`config.mk`:
```
export PLATFORM = asap7
export DESIGN_NAME = sw_debounce
export DESIGN_NICKNAME = d
export VERILOG_FILES = /design/src/rtl/sw_debounce.sv
export SDC_FILE = /design/constraint.sdc
export NUM_CORES = 1
export LEC_CHECK = 0
export ABC_AREA = 0
export BUFFER_PORTS_ARGS = -buffer_cell BUFx2_ASAP7_75t_R
export CORE_MARGIN = 1.2
export CORE_UTILIZATION = 45
export CORNER = TC
export DETAILED_ROUTE_END_ITERATION = 8
export SYNTH_ARGS = -nofsm -noshare
export SYNTH_HDL_FRONTEND = slang
export SYNTH_SLANG_ARGS = --single-unit
```
`constraint.sdc`:
```
# times in ps, capacitances in fF
create_clock -name i_clk -period 760 [get_ports i_clk]
set_input_delay 0 -clock i_clk [delete_from_list [all_inputs] [get_ports i_clk]]
set_output_delay 0 -clock i_clk [all_outputs]
set_load 5 [all_outputs]
```
`src/rtl/sw_debounce.sv`:
```
// rtl/sw_debounce.sv - synchronizer plus whole-vector debouncer for board switches
// Optional build macro SW_DEBOUNCE_EDGE_EN adds per-bit rise/fall strobes.
module sw_debounce #(
    parameter int WIDTH       = 32,
    parameter int SYNC_STAGES = 2,
    parameter int DB_CYCLES   = 500000
) (
    input  logic             i_clk,
    input  logic             rst_n,
    input  logic [WIDTH-1:0] i_sw_raw,
    output logic [WIDTH-1:0] o_sw,
    output logic             o_wren,
`ifdef SW_DEBOUNCE_EDGE_EN
    output logic [WIDTH-1:0] o_rise,
    output logic [WIDTH-1:0] o_fall,
`endif
    output logic             o_busy
);

    localparam int CNT_W = $clog2(DB_CYCLES + 1);
    localparam logic [CNT_W-1:0] CNT_LAST = CNT_W'(DB_CYCLES - 1);

    typedef enum logic {
        STABLE = 1'b0,
        COUNT  = 1'b1
    } state_t;

    logic [SYNC_STAGES-1:0][WIDTH-1:0] sync_chain_q;
    logic [WIDTH-1:0]                  sync_q;

    state_t           state_q, state_d;
    logic [WIDTH-1:0] cand_q, cand_d;
    logic [CNT_W-1:0] cnt_q, cnt_d;
    logic [WIDTH-1:0] sw_q, sw_d;
    logic             wren_q, wren_d;
    logic             busy_q, busy_d;
    logic [WIDTH-1:0] rise_q, rise_d;
    logic [WIDTH-1:0] fall_q, fall_d;

    // Plain flop chain; stage 0 may go metastable, later stages give it time to settle.
    always_ff @(posedge i_clk or negedge rst_n) begin
        if (!rst_n) begin
            sync_chain_q <= '0;
        end else begin
            sync_chain_q <= {sync_chain_q[SYNC_STAGES-2:0], i_sw_raw};
        end
    end

    assign sync_q = sync_chain_q[SYNC_STAGES-1];

    always_ff @(posedge i_clk or negedge rst_n) begin
        if (!rst_n) begin
            state_q <= STABLE;
            cand_q  <= '0;
            cnt_q   <= '0;
            sw_q    <= '0;
            wren_q  <= 1'b0;
            busy_q  <= 1'b0;
            rise_q  <= '0;
            fall_q  <= '0;
        end else begin
            state_q <= state_d;
            cand_q  <= cand_d;
            cnt_q   <= cnt_d;
            sw_q    <= sw_d;
            wren_q  <= wren_d;
            busy_q  <= busy_d;
            rise_q  <= rise_d;
            fall_q  <= fall_d;
        end
    end

    always_comb begin
        state_d = state_q;
        cand_d  = cand_q;
        cnt_d   = cnt_q;
        sw_d    = sw_q;
        wren_d  = 1'b0;
        rise_d  = '0;
        fall_d  = '0;
        case (state_q)
            STABLE: begin
                if (sync_q != sw_q) begin
                    cand_d  = sync_q;
                    cnt_d   = '0;
                    state_d = COUNT;
                end
            end
            COUNT: begin
                // Returning to the accepted value wins over everything, then any new change restarts timing.
                if (sync_q == sw_q) begin
                    cnt_d   = '0;
                    state_d = STABLE;
                end else if (sync_q != cand_q) begin
                    cand_d = sync_q;
                    cnt_d  = '0;
                end else if (cnt_q == CNT_LAST) begin
                    sw_d    = cand_q;
                    wren_d  = 1'b1;
                    rise_d  = cand_q & ~sw_q;
                    fall_d  = ~cand_q & sw_q;
                    cnt_d   = '0;
                    state_d = STABLE;
                end else begin
                    cnt_d = cnt_q + CNT_W'(1);
                end
            end
            default: begin
                cnt_d   = '0;
                state_d = STABLE;
            end
        endcase
        busy_d = (state_d == COUNT);
    end

    assign o_sw   = sw_q;
    assign o_wren = wren_q;
    assign o_busy = busy_q;

`ifdef SW_DEBOUNCE_EDGE_EN
    assign o_rise = rise_q;
    assign o_fall = fall_q;
`else
    logic unused_edge;
    assign unused_edge = ^{rise_q, fall_q};
`endif

endmodule

```
==> flow_summary.yaml, run 1 <==
outcome:
  status: "finished clean"
timing:
  setup_violations: 0
  tns_ps: 0
  timing.fmax_ghz: 2.07
  finalHoldViolCount: 0
  slew_headroom_pct: 25.3
  worst-slew-pin-transition_ps: 239
  rsz0062_at_grt: "no"
  fin_worst_skew_ps: 6.95
  fin_ws_ps: 277
  timing.final.crit_share_pct: 63.5
  final_max_slew_viol_count: 0
  period_needed_ps: 483
die:
  initial_utilization_pct: 45.6
  rows: 54
  num_io_pins: 68
  coreArea_um2: 214
  die_area_um2: 294
  chipWidth_um: 17.1
  die_y_um: 17.1
clock_network:
  clock_latency_ps: 86
  htree_levels: 4
  path_clk_slew_ps: 18
  cts_tree: "done"
  root_buffer: "BUFx4"
  numCtsBuffers: 17
  clock-sinks: 149
  cts_setup_buffers: 0
  postCtsHoldBufs: 189
  cts_buffer_depth: 2
setup_path:
  slowest_delay_ps: 102
  cp.arrival_ps: 543
  crit_path_start_kind: "register"
  cp_cell_sequence: "XOR2x2, OR4x1, OR2x2, OR4x1, OA31x2, AND2x2, AOI21x1"
  path_max_fanout: 44
  crit_buf_inv: 0
  crit_slowest_cell: "OA31x2"
  endpoint_kind: "register"
  crit_path_frequent_cell: "OR4x1"
  required_ps: 820
  worstSetupPathType: "reg2reg"
  crit_family: "simple AND/OR/NAND/NOR gates"
pwr:
  power_density_nw_per_um2: 3370
  sw_frac_of_total_pct: 31.9
  clkPwrFrac_pct: 49.3
  total_power_mw: 0.446
  ir_drop_mv: 2.08
  total_leakage_power_nw: 89.0
  power_switching_mw: 0.142
  combPwrFrac_pct: 11.1
  internal_power_mw: 0.304
  power_frac_seq_pct: 39.6
layout:
  mostFrequentLayoutCells: "BUFx2 (262), DFFASRHQNx1 (149), TIEHIx1 (149)"
  layout-drive-gt1-share_pct: 42.6
  final_area_um2: 132
  final_common_cell: "BUFx2"
  antenna_cells: 0
  multi_input_area_um2: 35.1
  finalNonFillerCells: 1123
  fill_cells: 1065
  ff_latch_area_um2: 56.5
  syn_to_final_growth_pct: 35.4
  nNetsFinal: 1036
placed_design:
  port_buffers: 67
  dp_slack_ps: 295
  dpl_cell_area_um2: 111
  gp_congestion: 0.571
  dp_hpwl_mm: 1.26
  post-place-cells: 894
routing:
  vias: 6699
  drt_iter0_drc: 146
  via_per_inst: 5.97
  drt-wirelength-per-cell_um: 1.76
  final_antenna_net_count: 0
  wl_mm: 1.98
  first_pass_iters: 4
  drc_errors: 0
synthesis:
  synth_area_um2: 97.7
  syn_area_per_cell_um2: 0.166
  synth.distinct_cells: 31
  synthCells: 588
  yosysSeqAreaShare_pct: 57.8
  async_flop_share_pct: 100
  yosys_warnings: 1
  synth_ff_type: "DFFASRHQNx1"
  ys_ff_latch: 149
global_routing:
  grt_max_degree: 91
  grt_overflow: 0
  grt_pass1_vias: 6537
  grt_pass1_wl_mm: 3.24
  grt_usage_pct: 8.42
flow_run:
  max-cap-violations: 0
hold_path:
  worst_hold_path_type: "in2async"
==> cell families after synthesis <==
group	share of synthesized area, %
compound gates	13.3
flops	57.8
xor+xnor	8.71
simple gates	13.8
other cells	0.0448
buf+inv	6.28
==> worst reg2reg max path, stage by stage, from the launching register on <==
cell         delay (ps)
DFFASRHQNx1          81
XOR2x2               38
OR4x1                42
OR2x2                26
OR4x1                76
OA31x2              104
AND2x2               78
AOI21x1              14
==> power by group through the flow <==
stage	sequential [mW]	clock [mW]	combinational (mW)
after floorplan	0.180	0	0.0224
after global placement	0.181	0	0.0315
after detailed placement	0.181	0	0.0318
after CTS	0.177	0.223	0.0479
after global routing	0.177	0.229	0.0523
final	0.177	0.220	0.0495
==> per-layer routing <==
metal	routed length (um)	track usage [%]
M2	706	17.6
M3	1090	18.7
M4	136	2.39
M5	46	2.11
M6	0	0
M7	0	0
==> cells in the mapped netlist, drive strengths merged, types with 2 or more instances <==
master     instances  share of area, %
AO22               5              0.67
BUF               19               1.5
NOR3               2              0.33
AND4               9              0.94
OR3               12               1.1
AO221              2              0.30
AND2              42               3.8
XOR2              49               8.0
AO32               5              0.60
AND3               4              0.36
XNOR2              4              0.67
AOI21             43               5.1
OR5                2              0.24
NOR2              13               1.2
OAI21              7              0.84
INV              106               4.7
DFFASRHQN        149                58
AO21              12               1.1
OR4               27               2.8
OAI22              7               1.0
OA21              30               3.1
NAND2             27               2.4
OR2                7              0.63
==> state kept, by name, indices dropped and copies added (netlist names) <==
| name | flops |
|---|---|
| o_sw | 32 |
| cnt_q | 19 |
| o_busy | 1 |
| sync_chain_q | 32 |
| sync_q | 32 |
| o_wren | 1 |
| cand_q | 32 |
==> layout make-up <==
cell class,instances,area share [%]
Timing Repair Buffer,266,14.8
Multi-Input combinational cell,313,26.5
Tie cell,149,4.93
Inverter,106,3.50
Tap cell,108,2.38
Clock inverter,15,2.69
Sequential cell,149,42.7
Clock buffer,17,2.55
==> stage by stage <==
step                hold slack [ps]  utilization (%)
global placement               5.37             51.8
detailed placement             5.48             51.8
finish                         3.43             61.8
CTS                           -52.1             61.5
floorplan                     -21.2                -
global route                   9.84             61.8
==> path summary, 6_finish.rpt <==
check | from | to | slack, ps | depth (start not counted)
worst min register to register | sync_chain_q[25] | sync_q[25] | 43 | 1
worst max-delay path | sync_q[28] | cand_q[22] | 277 | 7
worst max register to register | sync_q[28] | cand_q[22] | 277 | 7
max in group asynchronous | rst_n | cand_q[16] | 672 | 6
min in group i_clk | i_sw_raw[30] | sync_chain_q[30] | 16 | 7
worst min-delay path | rst_n | sync_chain_q[4] | 3 | 6
(Power assumes the default switching activity.)
==> run 2, diff against run 1 <==
--- a/config.mk
+++ b/config.mk
@@ -11,6 +11,7 @@
 export CORE_UTILIZATION = 45
 export CORNER = TC
 export DETAILED_ROUTE_END_ITERATION = 8
+export PLACE_DENSITY = 0.67
 export SYNTH_ARGS = -nofsm -noshare
 export SYNTH_HDL_FRONTEND = slang
 export SYNTH_SLANG_ARGS = --single-unit
==> constraint.sdc (replaced) <==
# times in ps, capacitances in fF
create_clock -name i_clk -period 420 [get_ports i_clk]
set_input_delay 0 -clock i_clk [delete_from_list [all_inputs] [get_ports i_clk]]
set_output_delay 0 -clock i_clk [all_outputs]
set_load 5 [all_outputs]
==> flow_summary.yaml, run 2 (synthesis results as in run 1) <==
die:
  die_area_um2: 294
  die_y_um: 17.1
  num_io_pins: 68
  chipWidth_um: 17.1
  initial_utilization_pct: 45.6
  coreArea_um2: 214
  rows: 54
setup_path:
  required_ps: 484
  crit_path_start_kind: "register"
  cp.arrival_ps: 458
  cp_cell_sequence: "OR5x1, OR4x1, OR4x1, NOR2x1, AO21x1, AND4x1, AO21x1"
  crit_family: "simple AND/OR/NAND/NOR gates"
  r2r_setup_slack_ps: 26
  path_max_fanout: 8
  crit_buf_inv: 0
  endpoint_kind: "register"
  worstSetupPathType: "reg2reg"
  slowest_delay_ps: 79
  crit_slowest_cell: "DFFASRHQNx1"
  r2r-start: "cnt_q[0]"
  r2r-end: "cnt_q[15]"
  r2r_cells: 7
timing:
  fin_worst_skew_ps: 5.93
  worst-slew-pin-transition_ps: 255
  tns_ps: 0
  rsz0062_at_grt: "no"
  finalHoldViolCount: 0
  period_needed_ps: 394
  setup_violations: 0
  timing.final.crit_share_pct: 93.9
  timing.fmax_ghz: 2.54
  slew_headroom_pct: 20.2
  final_max_slew_viol_count: 0
pwr:
  power_density_nw_per_um2: 5980
  ir_drop_mv: 2.27
  total_leakage_power_nw: 91.4
  total_power_mw: 0.787
routing:
  vias: 6846
  drc_errors: 0
  drt-wirelength-per-cell_um: 1.73
  via_per_inst: 6.01
  first_pass_iters: 4
  wl_mm: 1.98
  final_antenna_net_count: 0
  drt_iter0_drc: 156
  wl_m4_um: 132
  wl_m3_mm: 1.08
  wl_m2_um: 702
layout:
  antenna_cells: 0
  final_area_um2: 132
  layout-drive-gt1-share_pct: 43.5
  final_common_cell: "BUFx2"
  nNetsFinal: 1052
  mostFrequentLayoutCells: "BUFx2 (268), DFFASRHQNx1 (149), TIEHIx1 (149)"
  utilization_pct: 61.5
  syn_to_final_growth_pct: 34.8
global_routing:
  grt_pass1_vias: 6678
  grt_pass1_wl_mm: 3.22
  grt_usage_pct: 8.39
  grt_use_m2_pct: 17.5
  grt_overflow: 0
  grtUsagem4_pct: 2.42
  grt_max_degree: 111
  m3_usage_pct: 18.4
  grt.busiest_layer: "M3"
clock_network:
  cts_tree: "done"
  cts_setup_buffers: 0
  path_clk_slew_ps: 15
  root_buffer: "BUFx4"
  postCtsHoldBufs: 189
  numCtsBuffers: 17
  clock_latency_ps: 85
  cts_resized: 0
  cts_buffer_depth: 2
  clock-sinks: 149
  htree_levels: 4
placed_design:
  dpl_cell_area_um2: 112
  dp_hpwl_mm: 1.27
  gp_congestion: 0.583
  port_buffers: 67
flow_run:
  max-cap-violations: 0
outcome:
  status: "finished clean"
hold_path:
  worst_hold_path_type: "in2async"
-- run 2: cell count changes in the layout (fill, tap and decap cells not counted), sizes merged --
cell     before  now
BUF         283  305
CKINVDC       9    0
INV         112  115
-- run 2: final cells by class --
type / instances / area, um2
Timing Repair Buffer: 282 / 21.0
Fill cell: 997 / 82.4
Inverter: 106 / 4.64
Clock inverter: 9 / 0.846
Tap cell: 108 / 3.15
Sequential cell: 149 / 56.5
Tie cell: 149 / 6.52
Multi-Input combinational cell: 313 / 35.1
Clock buffer: 23 / 4.07
-- run 2: how the worst max path moves through the flow --
stage	from	to	cells after the start
global route	cnt_q[0]	cnt_q[15]	7
CTS	cnt_q[0]	cnt_q[15]	7
global placement	cnt_q[0]	cnt_q[16]	6
detailed placement	cnt_q[0]	cnt_q[16]	6
finish	cnt_q[0]	cnt_q[15]	7
floorplan	cand_q[9]	cnt_q[2]	8
-- run 2: worst min-delay path, cell delays in order --
cell    delay [ps]
BUFx2           13
BUFx2           15
BUFx2           15
BUFx2           15
BUFx4           22
BUFx2           19
BUFx10          30
-- run 2: power by group --
part	total [mW]	internal [mW]	leakage (nW)	switching, mW
registers	0.320	0.308	24.8	0.0121
clock network	0.376	0.206	6.94	0.170
logic	0.0915	0.0506	59.7	0.0408
total	0.787	0.565	91.4	0.223
-- run 2: routing by layer --
metal	part of all wire, %	vias up
M7	0	-
M6	0	0
M5	3.0	0
M4	6.7	64
M3	55	330
M2	36	3848
M1	-	2604
-- run 2: through the flow --
stage	std cells	hold WS, ps	setup slack [ps]
floorplan	736	-21.2	54.5
global placement	909	5.37	42.1
detailed placement	909	5.47	35.3
CTS	1130	-51.8	31.9
global route	1139	11.5	17.6
finish	1139	11.9	25.7
==> run 3, diff against run 2 <==
--- a/config.mk
+++ b/config.mk
@@ -5,7 +5,7 @@
 export SDC_FILE = /design/constraint.sdc
 export NUM_CORES = 1
 export LEC_CHECK = 0
-export ABC_AREA = 0
+export ABC_AREA = 1
 export BUFFER_PORTS_ARGS = -buffer_cell BUFx2_ASAP7_75t_R
 export CORE_MARGIN = 1.2
 export CORE_UTILIZATION = 45
==> flow_summary.yaml, run 3 <==
outcome:
  status: "finished clean"
setup_path:
  required_ps: 486
  worstSetupPathType: "reg2reg"
  crit_family: "simple AND/OR/NAND/NOR gates"
  endpoint_kind: "register"
  slowest_delay_ps: 80
  crit_slowest_cell: "DFFASRHQNx1"
  cp.arrival_ps: 443
  path_max_fanout: 31
  cp_cell_sequence: "XOR2x1, NOR2x1, NAND2x1, NOR2x1, NAND2x2, NOR2x2, BUFx10, BUFx3, OAI21x1, NAND2x1"
  crit_path_start_kind: "register"
  crit_buf_inv: 2
clock_network:
  postCtsHoldBufs: 197
  numCtsBuffers: 17
  cts_tree: "done"
  cts_setup_buffers: 0
  htree_levels: 4
  clock_latency_ps: 89
  path_clk_slew_ps: 19
  root_buffer: "BUFx4"
  clock-sinks: 149
  cts_buffer_depth: 2
synthesis:
  async_flop_share_pct: 100
  yosys_warnings: 1
  synthCells: 811
  post-synth-top-count-cell: "DFFASRHQNx1"
  synth_ff_type: "DFFASRHQNx1"
  synth.distinct_cells: 31
  yosysSeqAreaShare_pct: 45.1
  synth_area_um2: 125
  yosys-top-cells-area: "DFFASRHQNx1 (45%), NAND3x1 (9.1%), OAI21x1 (7.5%), NAND2x1 (7.3%), XOR2x2 (6.7%)"
  ys_ff_latch: 149
  syn_area_per_cell_um2: 0.154
  yosysTopAreaCellShare_pct: 45.1
  synth_top_area_cell: "DFFASRHQNx1"
  yosys-top-cells-count: "DFFASRHQNx1 (149), INVx1 (145), NAND2x1 (104)"
routing:
  final_antenna_net_count: 0
  vias: 8108
  via_per_inst: 5.95
  drt-wirelength-per-cell_um: 1.73
  drt_iter0_drc: 184
  first_pass_iters: 4
  wl_mm: 2.36
  drc_errors: 0
layout:
  syn_to_final_growth_pct: 27.8
  antenna_cells: 0
  nNetsFinal: 1261
  final_common_cell: "BUFx2"
  mostFrequentLayoutCells: "BUFx2 (262), DFFASRHQNx1 (149), TIEHIx1 (149)"
  layout-drive-gt1-share_pct: 34.0
  fill_cells: 1413
timing:
  fin_ws_ps: 42.5
  fin_worst_skew_ps: 9.13
  period_needed_ps: 378
  timing.final.crit_share_pct: 89.9
  rsz0062_at_grt: "no"
  timing.fmax_ghz: 2.65
  setup_violations: 0
  tns_ps: 0
  worst-slew-pin-transition_ps: 217
  slew_headroom_pct: 32.3
  final_max_slew_viol_count: 0
  finalHoldViolCount: 0
global_routing:
  grt_use_m2_pct: 18.5
  m3_usage_pct: 17.3
  grt_max_degree: 83
  grt.busiest_layer: "M2"
  grt_pass1_wl_mm: 3.83
  grt_pass1_vias: 7745
  grt_usage_pct: 8.12
  grt_overflow: 0
  grtUsagem4_pct: 2.17
die:
  chipWidth_um: 19.1
  initial_utilization_pct: 45.7
  die_area_um2: 364
  rows: 61
  die_y_um: 19.1
  coreArea_um2: 274
  num_io_pins: 68
placed_design:
  dp_hpwl_mm: 1.51
  port_buffers: 67
  dp_slack_ps: 58.4
  gp_congestion: 0.542
flow_run:
  max-cap-violations: 0
pwr:
  ir_drop_mv: 2.81
  power_density_nw_per_um2: 5270
  total_leakage_power_nw: 113
hold_path:
  worst_hold_path_type: "in2async"
[run 3: cell types whose count changed after synthesis, moves of 21 or more]
| cell | change |
|---|---|
| OA21x2 | -29 |
| INVx1 | +39 |
| AND2x2 | -34 |
| XNOR2x2 | +21 |
| AOI21x1 | -42 |
| OAI21x1 | +74 |
| NAND2x1 | +77 |
| NOR2x1 | +49 |
| NAND3x1 | +71 |
[run 3: power by group]
part,total [mW],internal (mW),switching (mW)
Sequential,0.320,0.307,0.0135
Combinational,0.117,0.0619,0.0554
Clock,0.406,0.195,0.212
Total,0.844,0.563,0.281
[run 3: layout make-up]
type                            count  area, um2  area share (%)
Clock buffer                       17       3.37            2.10
Clock inverter                     15       2.70            1.69
Inverter                          146       6.42            4.01
Multi-Input combinational cell    483       59.2            37.0
Sequential cell                   149       56.5            35.3
Tap cell                          122       3.56            2.22
Tie cell                          149       6.52            4.07
Timing Repair Buffer              281       21.8            13.6
[run 3: tightest hold or removal path: stages]
cell and delay [ps]:
BUFx2 13, BUFx2 15, BUFx2 16, BUFx4 21, BUFx2 17, BUFx10 23
[run 3: logic make-up after synthesis]
family | Yosys count | synth area share [%]
compound gates | 89 | 8.19
xor+xnor | 96 | 12.5
flops | 149 | 45.1
buf+inv | 178 | 7.59
simple gates | 298 | 26.5
other cells | 1 | 0.0349
[run 3: per-layer routing]
metal | wire length [um] | up-vias
M1 | - | 3128
M2 | 922 | 4577
M5 | 52 | 0
M6 | 0 | 0
M4 | 167 | 53
M3 | 1220 | 350
M7 | 0 | -
[run 3: final timing paths]
path	to	cells past startpoint	startpoint	slack (ps)
setup / recovery	cand_q[7]	10	sync_q[2]	42
hold / removal	sync_q[17]	6	rst_n	9
setup reg to reg	cand_q[7]	10	sync_q[2]	42
hold reg to reg	sync_q[0]	1	sync_chain_q[0]	41
max in group asynchronous	sync_chain_q[22]	7	rst_n	305
min in group i_clk	sync_chain_q[10]	7	i_sw_raw[10]	11
[run 3: through the flow]
stage | power (mW) | hold WS [ps] | util, % | std cells | area, um2
final | 0.844 | 9.45 | 58.4 | 1362 | 160
after global routing | 0.867 | 8.64 | 58.4 | 1362 | 160
after CTS | 0.846 | 7.31 | 58.4 | 1362 | 160
after detailed placement | 0.413 | 5.47 | 50.9 | 1133 | 139
after global placement | 0.413 | 5.36 | 50.9 | 1133 | 139
after floorplan | 0.393 | -21.2 | - | 959 | 132
